==> src/rtl/riscv_io_pkg.sv <==
`default_nettype none
// ============================================================================
// Package : riscv_io_pkg
// Register map offsets and bus operation type for the RISC-V I/O controller.
// Rev     : 1.0
// ============================================================================
package riscv_io_pkg;

    localparam logic [7:0] IN_BASE    = 8'h00;
    localparam logic [7:0] OUT_BASE   = 8'h40;
    localparam logic [7:0] STATUS_OFF = 8'h80;
    localparam logic [7:0] IRQEN_OFF  = 8'h84;

    typedef struct packed {
        logic        we;
        logic [7:0]  addr;
        logic [31:0] wdata;
    } bus_op_t;

    // Channel index inside the IN or OUT window (word offset within 64 bytes).
    function automatic logic [3:0] chan_idx(input logic [7:0] addr);
        return addr[5:2];
    endfunction

endpackage
`default_nettype wire

==> src/rtl/riscv_io_ctrl_debounce.sv <==
`default_nettype none
// ============================================================================
// Module : io_debounce
// Two-flop synchroniser plus stable-sample counter for one input channel.
// Rev    : 1.0
// ============================================================================
module io_debounce #(
    parameter int DATA_W  = 32,
    parameter int DEB_CYC = 4
) (
    input  logic              clk,
    input  logic              reset,
    input  logic [DATA_W-1:0] sw_i,
    output logic [DATA_W-1:0] deb_o,
    output logic              chg_o
);

    localparam int CNT_W = $clog2(DEB_CYC + 1);

    logic [DATA_W-1:0] sync1_q, sync2_q, cand_q, deb_q;
    logic [CNT_W-1:0]  cnt_q, cnt_d;

    // The count includes the sample being taken, so a fresh value starts at one.
    always_comb begin
        if (sync2_q != cand_q) begin
            cnt_d = CNT_W'(1);
        end else if (cnt_q == CNT_W'(DEB_CYC)) begin
            cnt_d = cnt_q;
        end else begin
            cnt_d = cnt_q + CNT_W'(1);
        end
    end

    assign chg_o = (cnt_d == CNT_W'(DEB_CYC)) && (sync2_q != deb_q);
    assign deb_o = deb_q;

    always_ff @(posedge clk) begin
        if (reset) begin
            sync1_q <= '0;
            sync2_q <= '0;
            cand_q  <= '0;
            cnt_q   <= '0;
            deb_q   <= '0;
        end else begin
            sync1_q <= sw_i;
            sync2_q <= sync1_q;
            cand_q  <= sync2_q;
            cnt_q   <= cnt_d;
            if (chg_o) begin
                deb_q <= sync2_q;
            end
        end
    end

endmodule
`default_nettype wire

==> src/rtl/riscv_io_ctrl.sv <==
`default_nettype none
// ============================================================================
// Module : riscv_io_ctrl
// Memory-mapped debounced inputs, output registers and maskable change IRQ.
// Rev    : 1.0
// ============================================================================
module riscv_io_ctrl
    import riscv_io_pkg::*;
#(
    parameter int DATA_W  = 32,
    parameter int N_IN    = 2,
    parameter int N_OUT   = 2,
    parameter int DEB_CYC = 4
) (
    input  logic                    clk,
    input  logic                    reset,
    input  logic [N_IN*DATA_W-1:0]  sw_in,
    input  logic                    bus_req,
    input  logic                    bus_we,
    input  logic [7:0]              bus_addr,
    input  logic [31:0]             bus_wdata,
    output logic [31:0]             bus_rdata,
    output logic                    bus_ack,
    output logic                    bus_err,
    output logic [N_OUT*DATA_W-1:0] out_port,
    output logic                    irq
);

    logic [DATA_W-1:0]       deb_val [N_IN];
    logic [N_IN-1:0]         chg;
    logic [N_IN-1:0]         w1c;
    logic [N_IN-1:0]         status_q, status_d, irqen_q, irqen_d;
    logic [N_OUT*DATA_W-1:0] out_q, out_d;
    logic [31:0]             rdata_q, rdata_d;
    logic                    ack_q, err_q, err_d, irq_q;
    bus_op_t                 op;
    logic [3:0]              idx;

    for (genvar g = 0; g < N_IN; g++) begin : g_in
        io_debounce #(
            .DATA_W  (DATA_W),
            .DEB_CYC (DEB_CYC)
        ) u_deb (
            .clk   (clk),
            .reset (reset),
            .sw_i  (sw_in[g*DATA_W +: DATA_W]),
            .deb_o (deb_val[g]),
            .chg_o (chg[g])
        );
    end

    assign op  = '{we: bus_we, addr: bus_addr, wdata: bus_wdata};
    assign idx = chan_idx(op.addr);

    // Error paths leave rdata_d at zero and touch no register.
    always_comb begin
        rdata_d = '0;
        err_d   = 1'b0;
        out_d   = out_q;
        irqen_d = irqen_q;
        w1c     = '0;
        if (bus_req) begin
            if (op.addr[1:0] != 2'b00) begin
                err_d = 1'b1;
            end else if (op.addr[7:6] == IN_BASE[7:6]) begin
                if (op.we || (32'(idx) >= N_IN)) begin
                    err_d = 1'b1;
                end else begin
                    for (int i = 0; i < N_IN; i++) begin
                        if (idx == i[3:0]) rdata_d = 32'(deb_val[i]);
                    end
                end
            end else if (op.addr[7:6] == OUT_BASE[7:6]) begin
                if (32'(idx) >= N_OUT) begin
                    err_d = 1'b1;
                end else begin
                    for (int j = 0; j < N_OUT; j++) begin
                        if (idx == j[3:0]) begin
                            if (op.we) out_d[j*DATA_W +: DATA_W] = op.wdata[DATA_W-1:0];
                            else       rdata_d = 32'(out_q[j*DATA_W +: DATA_W]);
                        end
                    end
                end
            end else if (op.addr == STATUS_OFF) begin
                if (op.we) w1c = op.wdata[N_IN-1:0];
                else       rdata_d = 32'(status_q);
            end else if (op.addr == IRQEN_OFF) begin
                if (op.we) irqen_d = op.wdata[N_IN-1:0];
                else       rdata_d = 32'(irqen_q);
            end else begin
                err_d = 1'b1;
            end
        end
        // A new change event beats a simultaneous clear of the same bit.
        status_d = (status_q & ~w1c) | chg;
    end

    always_ff @(posedge clk) begin
        if (reset) begin
            ack_q    <= 1'b0;
            err_q    <= 1'b0;
            rdata_q  <= '0;
            out_q    <= '0;
            status_q <= '0;
            irqen_q  <= '0;
            irq_q    <= 1'b0;
        end else begin
            ack_q    <= bus_req;
            err_q    <= err_d;
            rdata_q  <= rdata_d;
            out_q    <= out_d;
            status_q <= status_d;
            irqen_q  <= irqen_d;
            irq_q    <= |(status_q & irqen_q);
        end
    end

    assign bus_ack   = ack_q;
    assign bus_err   = err_q;
    assign bus_rdata = rdata_q;
    assign out_port  = out_q;
    assign irq       = irq_q;

endmodule
`default_nettype wire

==> config.mk <==
export PLATFORM = ihp-sg13g2
export DESIGN_NAME = riscv_io_ctrl
export DESIGN_NICKNAME = d
export VERILOG_FILES = /design/src/rtl/riscv_io_pkg.sv /design/src/rtl/riscv_io_ctrl_debounce.sv /design/src/rtl/riscv_io_ctrl.sv
export SDC_FILE = /design/constraint.sdc
export NUM_CORES = 1
export LEC_CHECK = 0
export ABC_AREA = 1
export ABC_CLOCK_PERIOD_IN_PS = 2800
export BUFFER_PORTS_ARGS = -buffer_cell sg13g2_buf_2
export CAP_MARGIN = 15
export CORE_MARGIN = 20
export CORE_UTILIZATION = 32
export CTS_CLUSTER_DIAMETER = 80
export DETAILED_ROUTE_END_ITERATION = 6
export GPL_TIMING_DRIVEN = 0
export PLACE_DENSITY_LB_ADDON = 0.25
export REMOVE_ABC_BUFFERS = 1
export SYNTH_ARGS = -nofsm -noshare
export SYNTH_HDL_FRONTEND = slang
export SYNTH_SLANG_ARGS = --single-unit
==> constraint.sdc <==
create_clock -name clk -period 2.8 [get_ports clk]
set_clock_uncertainty 0.2 [all_clocks]
set_input_delay 0.56 -clock clk [delete_from_list [all_inputs] [get_ports clk]]
set_output_delay 0.56 -clock clk [all_outputs]
set_load 0.03 [all_outputs]
==> ihp-sg13g2_excerpts/config.mk <==
# Excerpt of ihp-sg13g2/config.mk
# A value set with ?= is a default, which the design's own settings replace.
export DONT_USE_CELLS += \
sg13g2_lgcp_1 \
sg13g2_sighold \
sg13g2_slgcp_1 \
sg13g2_dfrbp_2
export MIN_ROUTING_LAYER    ?= Metal2
export MAX_ROUTING_LAYER    ?= Metal5
==> ihp-sg13g2_excerpts/tech.lef <==
# Excerpt of ihp-sg13g2/lef/sg13g2_tech.lef
LAYER Metal1
  TYPE ROUTING ;
  DIRECTION HORIZONTAL ;
  PITCH 0.42 ;
  WIDTH 0.16 ;
END Metal1
LAYER Metal2
  TYPE ROUTING ;
  DIRECTION VERTICAL ;
  PITCH 0.48 ;
  WIDTH 0.20 ;
END Metal2
LAYER Metal3
  TYPE ROUTING ;
  DIRECTION HORIZONTAL ;
  PITCH 0.42 ;
  WIDTH 0.20 ;
END Metal3
LAYER Metal4
  TYPE ROUTING ;
  DIRECTION VERTICAL ;
  PITCH 0.48 ;
  WIDTH 0.20 ;
END Metal4
LAYER Metal5
  TYPE ROUTING ;
  DIRECTION HORIZONTAL ;
  PITCH 0.42 ;
  WIDTH 0.20 ;
END Metal5
# Excerpt of ihp-sg13g2/lef/sg13g2_stdcell.lef
SITE CoreSite
  CLASS CORE ;
  SIZE 0.48 BY 3.78 ;
END CoreSite
==> ihp-sg13g2_excerpts/setRC.tcl <==
# Excerpt of ihp-sg13g2/setRC.tcl
# kohm/um and pF/um, for estimates until the routed wires are extracted.
set_layer_rc -layer Metal2 -resistance 2.53519E-03 -capacitance 1.69121E-04
set_layer_rc -layer Metal3 -resistance 1.54329E-03 -capacitance 1.82832E-04
set_layer_rc -layer Metal4 -resistance 6.31424E-04 -capacitance 1.66454E-04
set_layer_rc -layer Metal5 -resistance 6.84051E-04 -capacitance 8.57431E-05
set_wire_rc -signal -resistance 2.07259E-03 -capacitance 1.73072E-04
set_wire_rc -clock -resistance 2.48603E-03 -capacitance 1.44812E-04
==> ihp-sg13g2_excerpts/cells.lib <==
/* Excerpt of the cell library that the flow read, with its values unchanged. Cells: for some kinds
   of gate, the type with the most total area after synthesis. Some cells of the worst setup path
   after layout are included. Some of that path's arcs have their delay table, with only the index
   points near the path's slews and loads. Everything else is left out. */
/* ihp-sg13g2/lib/sg13g2_stdcell_typ_1p20V_25C.lib */
library (sg13g2_stdcell_typ_1p20V_25C) {
  delay_model : table_lookup;
  capacitive_load_unit (1,pf);
  leakage_power_unit : "1pW";
  time_unit : "1ns";
  voltage_unit : "1V";
  nom_temperature : 25;
  nom_voltage : 1.2;
  operating_conditions (sg13g2_stdcell_typ_1p20V_25C) {
    process : 1;
    temperature : 25;
    voltage : 1.2;
  }
  lu_table_template (TIMING_DELAY_7x7ds1) {
    variable_1 : input_net_transition;
    variable_2 : total_output_net_capacitance;
  }
  cell (sg13g2_buf_1) {
    area : 7.2576;
    pin (X) {
      direction : "output";
      function : "A";
      max_capacitance : 0.3;
      timing () {
        related_pin : "A";
        timing_sense : positive_unate;
        timing_type : combinational;
        cell_rise (TIMING_DELAY_7x7ds1) {
          index_1 ("0.0186, 0.0966, 0.174, 0.3294");
          index_2 ("0.039, 0.0648");
          values ( \
            "0.158891, 0.230819", \
            "0.192875, 0.26469", \
            "0.214343, 0.286279", \
            "0.246186, 0.317797" \
          );
        }
      }
    }
    pin (A) {
      direction : "input";
      capacitance : 0.00226339;
      rise_capacitance : 0.00229273;
      fall_capacitance : 0.00223405;
    }
  }
  cell (sg13g2_dfrbpq_1) {
    area : 48.9888;
    cell_leakage_power : 510.516;
    pin (Q) {
      direction : "output";
      function : "IQ";
      max_capacitance : 0.3;
      timing () {
        related_pin : "CLK";
        timing_sense : non_unate;
        timing_type : rising_edge;
        cell_rise (TIMING_DELAY_7x7ds1) {
          index_1 ("0.0186, 0.0966");
          index_2 ("0.0234, 0.039, 0.0648");
          values ( \
            "0.221556, 0.264872, 0.336742", \
            "0.259702, 0.303134, 0.374646" \
          );
        }
      }
    }
    pin (CLK) {
      direction : "input";
      capacitance : 0.00276968;
      rise_capacitance : 0.00296935;
      fall_capacitance : 0.00253673;
    }
    pin (D) {
      direction : "input";
      capacitance : 0.00141962;
      rise_capacitance : 0.00140953;
      fall_capacitance : 0.00142972;
    }
    pin (RESET_B) {
      direction : "input";
      capacitance : 0.00508666;
      rise_capacitance : 0.00509659;
      fall_capacitance : 0.00507838;
    }
    ff (IQ,IQN) {
      clear : "RESET_B'";
      clocked_on : "CLK";
      next_state : "D";
    }
  }
  cell (sg13g2_nand2_1) {
    area : 7.2576;
    pin (Y) {
      direction : "output";
      function : "!(A*B)";
      max_capacitance : 0.3;
      timing () {
        related_pin : "B";
        timing_sense : negative_unate;
        timing_type : combinational;
        cell_fall (TIMING_DELAY_7x7ds1) {
          index_1 ("0.0186, 0.0966, 0.174");
          index_2 ("0.001, 0.0234, 0.039");
          values ( \
            "0.0350609, 0.128175, 0.191859", \
            "0.0596944, 0.16506, 0.229528", \
            "0.0739712, 0.196359, 0.264002" \
          );
        }
      }
    }
    pin (A) {
      direction : "input";
      capacitance : 0.00288593;
      rise_capacitance : 0.00292764;
      fall_capacitance : 0.00284422;
    }
    pin (B) {
      direction : "input";
      capacitance : 0.00297812;
      rise_capacitance : 0.00309603;
      fall_capacitance : 0.0028602;
    }
  }
  cell (sg13g2_nand2_2) {
    area : 10.8864;
    cell_leakage_power : 160.595;
    pin (Y) {
      direction : "output";
      function : "!(A*B)";
      max_capacitance : 0.6;
    }
    pin (A) {
      direction : "input";
      capacitance : 0.00559162;
      rise_capacitance : 0.00568422;
      fall_capacitance : 0.00549903;
    }
    pin (B) {
      direction : "input";
      capacitance : 0.00571313;
      rise_capacitance : 0.00595231;
      fall_capacitance : 0.00547395;
    }
  }
  cell (sg13g2_nor2_1) {
    area : 7.2576;
    pin (Y) {
      direction : "output";
      function : "!(A+B)";
      max_capacitance : 0.3;
      timing () {
        related_pin : "A";
        timing_sense : negative_unate;
        timing_type : combinational;
        cell_rise (TIMING_DELAY_7x7ds1) {
          index_1 ("0.0186, 0.0966, 0.174");
          index_2 ("0.001, 0.0234");
          values ( \
            "0.0419479, 0.172917", \
            "0.0656106, 0.20404", \
            "0.078468, 0.231196" \
          );
        }
      }
    }
    pin (A) {
      direction : "input";
      capacitance : 0.00304068;
      rise_capacitance : 0.00301218;
      fall_capacitance : 0.00306918;
    }
    pin (B) {
      direction : "input";
      capacitance : 0.00291906;
      rise_capacitance : 0.00299277;
      fall_capacitance : 0.00284534;
    }
  }
  cell (sg13g2_xnor2_1) {
    area : 14.5152;
    cell_leakage_power : 194.767;
    pin (Y) {
      direction : "output";
      function : "!(A^B)";
      max_capacitance : 0.3;
      timing () {
        related_pin : "A";
        timing_sense : non_unate;
        timing_type : combinational;
        cell_rise (TIMING_DELAY_7x7ds1) {
          index_1 ("0.0966, 0.174, 0.3294");
          index_2 ("0.001, 0.0234, 0.039");
          values ( \
            "0.0819378, 0.218583, 0.308879", \
            "0.0990472, 0.246367, 0.337443", \
            "0.12188, 0.295512, 0.392438" \
          );
        }
      }
    }
    pin (A) {
      direction : "input";
      capacitance : 0.00562179;
      rise_capacitance : 0.00565498;
      fall_capacitance : 0.0055886;
    }
    pin (B) {
      direction : "input";
      capacitance : 0.00508831;
      rise_capacitance : 0.00510961;
      fall_capacitance : 0.00506701;
    }
  }
}
# == The excerpt's cells in the synthesized netlist ==
# synth_cells_by_type
cell_type,count,area_um2
dfrbpq_1,365,17880.9
xnor2_1,126,1828.9
nand2_2,122,1328.1
nor2_1,119,863.7
nand2_1,107,776.6
buf_1,59,428.2
other types (19),835,7325.9
total,1733,30432.3

# == Worst setup path after layout, arc by arc ==
# Extracted parasitics: loads include the wires, and delays are computed at the effective capacitance, not at the whole load.
# layout_launch
kind,register to register
launch_clock_arrival_ns,0.2799
# layout_arcs
cell_type,arc,edge_in_out,input_wire_delay_ns,in_slew_ns,load_pF,arc_delay_ns
dfrbpq_1,CLK to Q,rise to rise,0.0000,0.0238,0.0265,0.2323
xnor2_1,A to Y,rise to rise,0.0005,0.1132,0.0084,0.1316
nand2_1,B to Y,rise to fall,0.0001,0.1020,0.0046,0.0776
nor2_1,A to Y,fall to rise,0.0000,0.0455,0.0096,0.1014
nand2_1,B to Y,rise to fall,0.0002,0.0966,0.0065,0.0853
nor2_2,B to Y,fall to rise,0.0001,0.0566,0.0167,0.0934
nand2_2,A to Y,rise to fall,0.0003,0.0887,0.0103,0.0708
nor2b_2,A to Y,fall to rise,0.0000,0.0526,0.0091,0.0648
buf_1,A to X,rise to rise,0.0001,0.0587,0.0636,0.2438
buf_1,A to X,rise to rise,0.0010,0.2631,0.0524,0.2692
nand2_2,B to Y,rise to fall,0.0015,0.2187,0.0209,0.1368
buf_1,A to X,fall to fall,0.0002,0.1043,0.0561,0.2162
buf_1,A to X,fall to fall,0.0016,0.1779,0.0669,0.2603
nand2_1,A to Y,fall to rise,0.0001,0.2109,0.0035,0.0703
nand2_1,A to Y,rise to fall,0.0000,0.0576,0.0035,0.0531
nor2b_1,A to Y,fall to rise,0.0000,0.0695,0.0036,0.0666
# layout_path_end
t_arrival_ns,2.4597
t_required_ns,2.7564
slack_ns,0.2967

==> out/results.ini <==
[run_status]
status = finished clean

[global_route]
grt_pass1_vias = 12994
use_metal4_pct = 0.174
top_usage_layer = Metal2
grt_first_pass_wirelength_mm = 101
overflow = 0
grtUsageTotal_pct = 7.35
antenna_found_initial = 0
grt_max_degree = 9
grtUsagemetal3_pct = 11.7
grt_use_metal2_pct = 18.1

[logic_synthesis]
syn_inst = 1733
yosysUniqueCellTypes = 25
synth_seq_cells = 365
yosysWarnings = 1
synth_area_um2 = 30400
ys_seq_area_share_pct = 58.8
avgSynthCellArea_um2 = 17.6

[min_path]
min_path_type = register to register
min_path_cells = 1

[setup_path]
slowest_stage = buf_1
arrival_ps = 2460
path_class = register to register
end_kind = register
startpoint_type = register
reg2regPathDepth = 15
path_cells = xnor2_1, nand2_1, nor2_1, nand2_1, nor2_2, nand2_2, nor2b_2, buf_1, buf_1, nand2_2, buf_1, buf_1, nand2_1, nand2_1, nor2b_1
critical_path.max_fanout = 8
required_ps = 2760
slowest_delay_ps = 270

[finish]
finalNonFillerCells = 2418
diodes = 0
drive_above_1_share_pct = 19.2
fin_nets = 2520
utilization_pct = 40.6
area_growth_pct = 24.2

[sta]
finalSetupViolations = 0
drv_fanout = 0
relSlewSlack_pct = 84.4
max_freq_mhz = 399
slew_violations = 0
fin_setup_tns_ps = 0
hold_viol = 0
layout_min_cycle_time_ps = 2500
fin_crit_sh_pct = 89.4
worst_pin_slew_ps = 391
rsz0062_at_grt = false

[detailed_routing]
antenna_left = 0
routed_wl_mm = 68.9
drt_iter0_markers = 524
dr_total_vias = 12300
wl_per_cell_um = 28.5
viasPerCell = 5.09
firstDrtPassIters = 4
drc_errors = 0

[cts]
cts_tree = built
cts_hold_buffers = 0
cts.path.max_buffers = 3
h-tree-depth = 3
root_buffer = buf_16
clock_latency_ps = 290
clkSinkCount = 365
clkTransAtPathRegs_ps = 20
cts_buffers = 56

[placed_design]
place_inst = 2354
gp_congestion = 0.511
port_buffers = 206
hpwlAfterDp_mm = 55.0

[pwr]
power_leakage_nw = 3650
finalPower_mw = 12.2
ir_worst_vdd_mv = 4.68
powerDensity_nw_per_um2 = 324

[floorplan]
taps = 0
fp.dieW_um = 348
die_y_um = 348
rows = 80
initial_core_util_pct = 32.7
coreArea_um2 = 93200
io_pins = 207
die_area_um2 = 121000

[run]
max-cap-violations = 0

==> registers in the layout, summed over array words and instances (netlist names), 2 cells and up <==
name and count:
bus_rdata 32, g_in.u_deb.cand_q 64, g_in.u_deb.cnt_q 6, g_in.u_deb.deb_o 64, g_in.u_deb.sync1_q 64, g_in.u_deb.sync2_q 64
irqen_q 2, out_port 64, status_q 2
==> layout by cell type (no fill, tap or decap), types with 107 or more instances in the layout <==
cell | synthesis | layout
dfrbpq_1 | 365 | 365
nor2_1 | 119 | 119
xnor2_1 | 126 | 126
nand2_1 | 107 | 107
inv_1 | 209 | 214
buf_1 | 59 | 145
nand2_2 | 122 | 122
nor2b_1 | 135 | 135
buf_2 | 29 | 208
tiehi | 1 | 365
==> path summary, 6_finish.rpt <==
kind                                   from                   endpoint  slack, ps
setup / recovery  g_in[1].u_deb.sync2_q[16]    g_in[1].u_deb.deb_o[31]        300
hold / removal    g_in[0].u_deb.sync1_q[18]  g_in[0].u_deb.sync2_q[18]         50
hold reg to reg   g_in[0].u_deb.sync1_q[18]  g_in[0].u_deb.sync2_q[18]         50
setup reg to reg  g_in[1].u_deb.sync2_q[16]    g_in[1].u_deb.deb_o[31]        300
==> per-layer routing <==
metal	share of wire (%)	wire, µm
Metal5	0	0
Metal4	1.7	1160
Metal3	44	30300
Metal2	54	37500
==> cells by family (layout without fill, tap and decap cells) <==
family	after synthesis	in the layout	share of synthesized area, %
simple gates	696	696	21.0
flops	365	365	58.8
buf+inv	305	626	6.63
compound gates	240	240	7.57
xor+xnor	126	126	6.01
other cells	1	365	0.0238
==> cell type report <==
cell class / count / area [µm²]
repair buffers: 353 / 2940
flip-flops and latches: 365 / 17900
fillers: 5821 / 55400
inverters: 209 / 1140
clock inverters: 5 / 27.2
clock buffers: 59 / 2630
tie cells: 365 / 2650
multi-input cells: 1062 / 10500
==> power by group <==
part / internal [mW] / switching (mW)
logic: 0.159 / 0.254
registers: 7.18 / 0.0393
clock network: 3.02 / 1.58
==> worst max-delay path, delay by kind of cell, from the launching register on <==
family / cells / cell delay, ps
flip-flops: 1 / 230
XOR/XNOR: 1 / 130
AND/OR/NAND/NOR: 10 / 820
buffers and inverters: 4 / 990
==> synth_stat cells <==
library cell | number | area, µm²
a221oi_1 | 1 | 14.5
nand2_1 | 107 | 777
xnor2_1 | 126 | 1830
nor2_1 | 119 | 864
nor2b_2 | 60 | 762
a22oi_1 | 64 | 694
a21o_1 | 2 | 25.4
a21oi_1 | 104 | 943
nand3_1 | 69 | 626
dfrbpq_1 | 365 | 17900
o21ai_1 | 69 | 626
nor2b_1 | 135 | 1220
buf_2 | 29 | 263
buf_8 | 8 | 189
nand2_2 | 122 | 1330
buf_1 | 59 | 428
tiehi | 1 | 7.26
nand4_1 | 1 | 10.9
nor3_1 | 6 | 54.4
and2_1 | 1 | 9.07
inv_1 | 209 | 1140
nor2_2 | 12 | 131
nor3_2 | 2 | 32.7
nor4_2 | 1 | 21.8
nand2b_1 | 61 | 553
==> what timing repair did <==
action | CTS | global route
resized for setup | 0 | 2
setup buffers | 0 | 0
setup endpoints to repair | 0 | 8
==> through the flow <==
stage          hold slack [ps]  area (µm²)  setup WS (ps)
2_1_floorplan             43.2       32200           -440
3_3_place_gp              49.5       34100          -4310
3_5_place_dp              47.8       35100          -32.3
4_1_cts                   54.9       37800            127
5_1_grt                   58.7       37800           73.2
6_report                  54.5       37800            297
(Power assumes the default switching activity.)
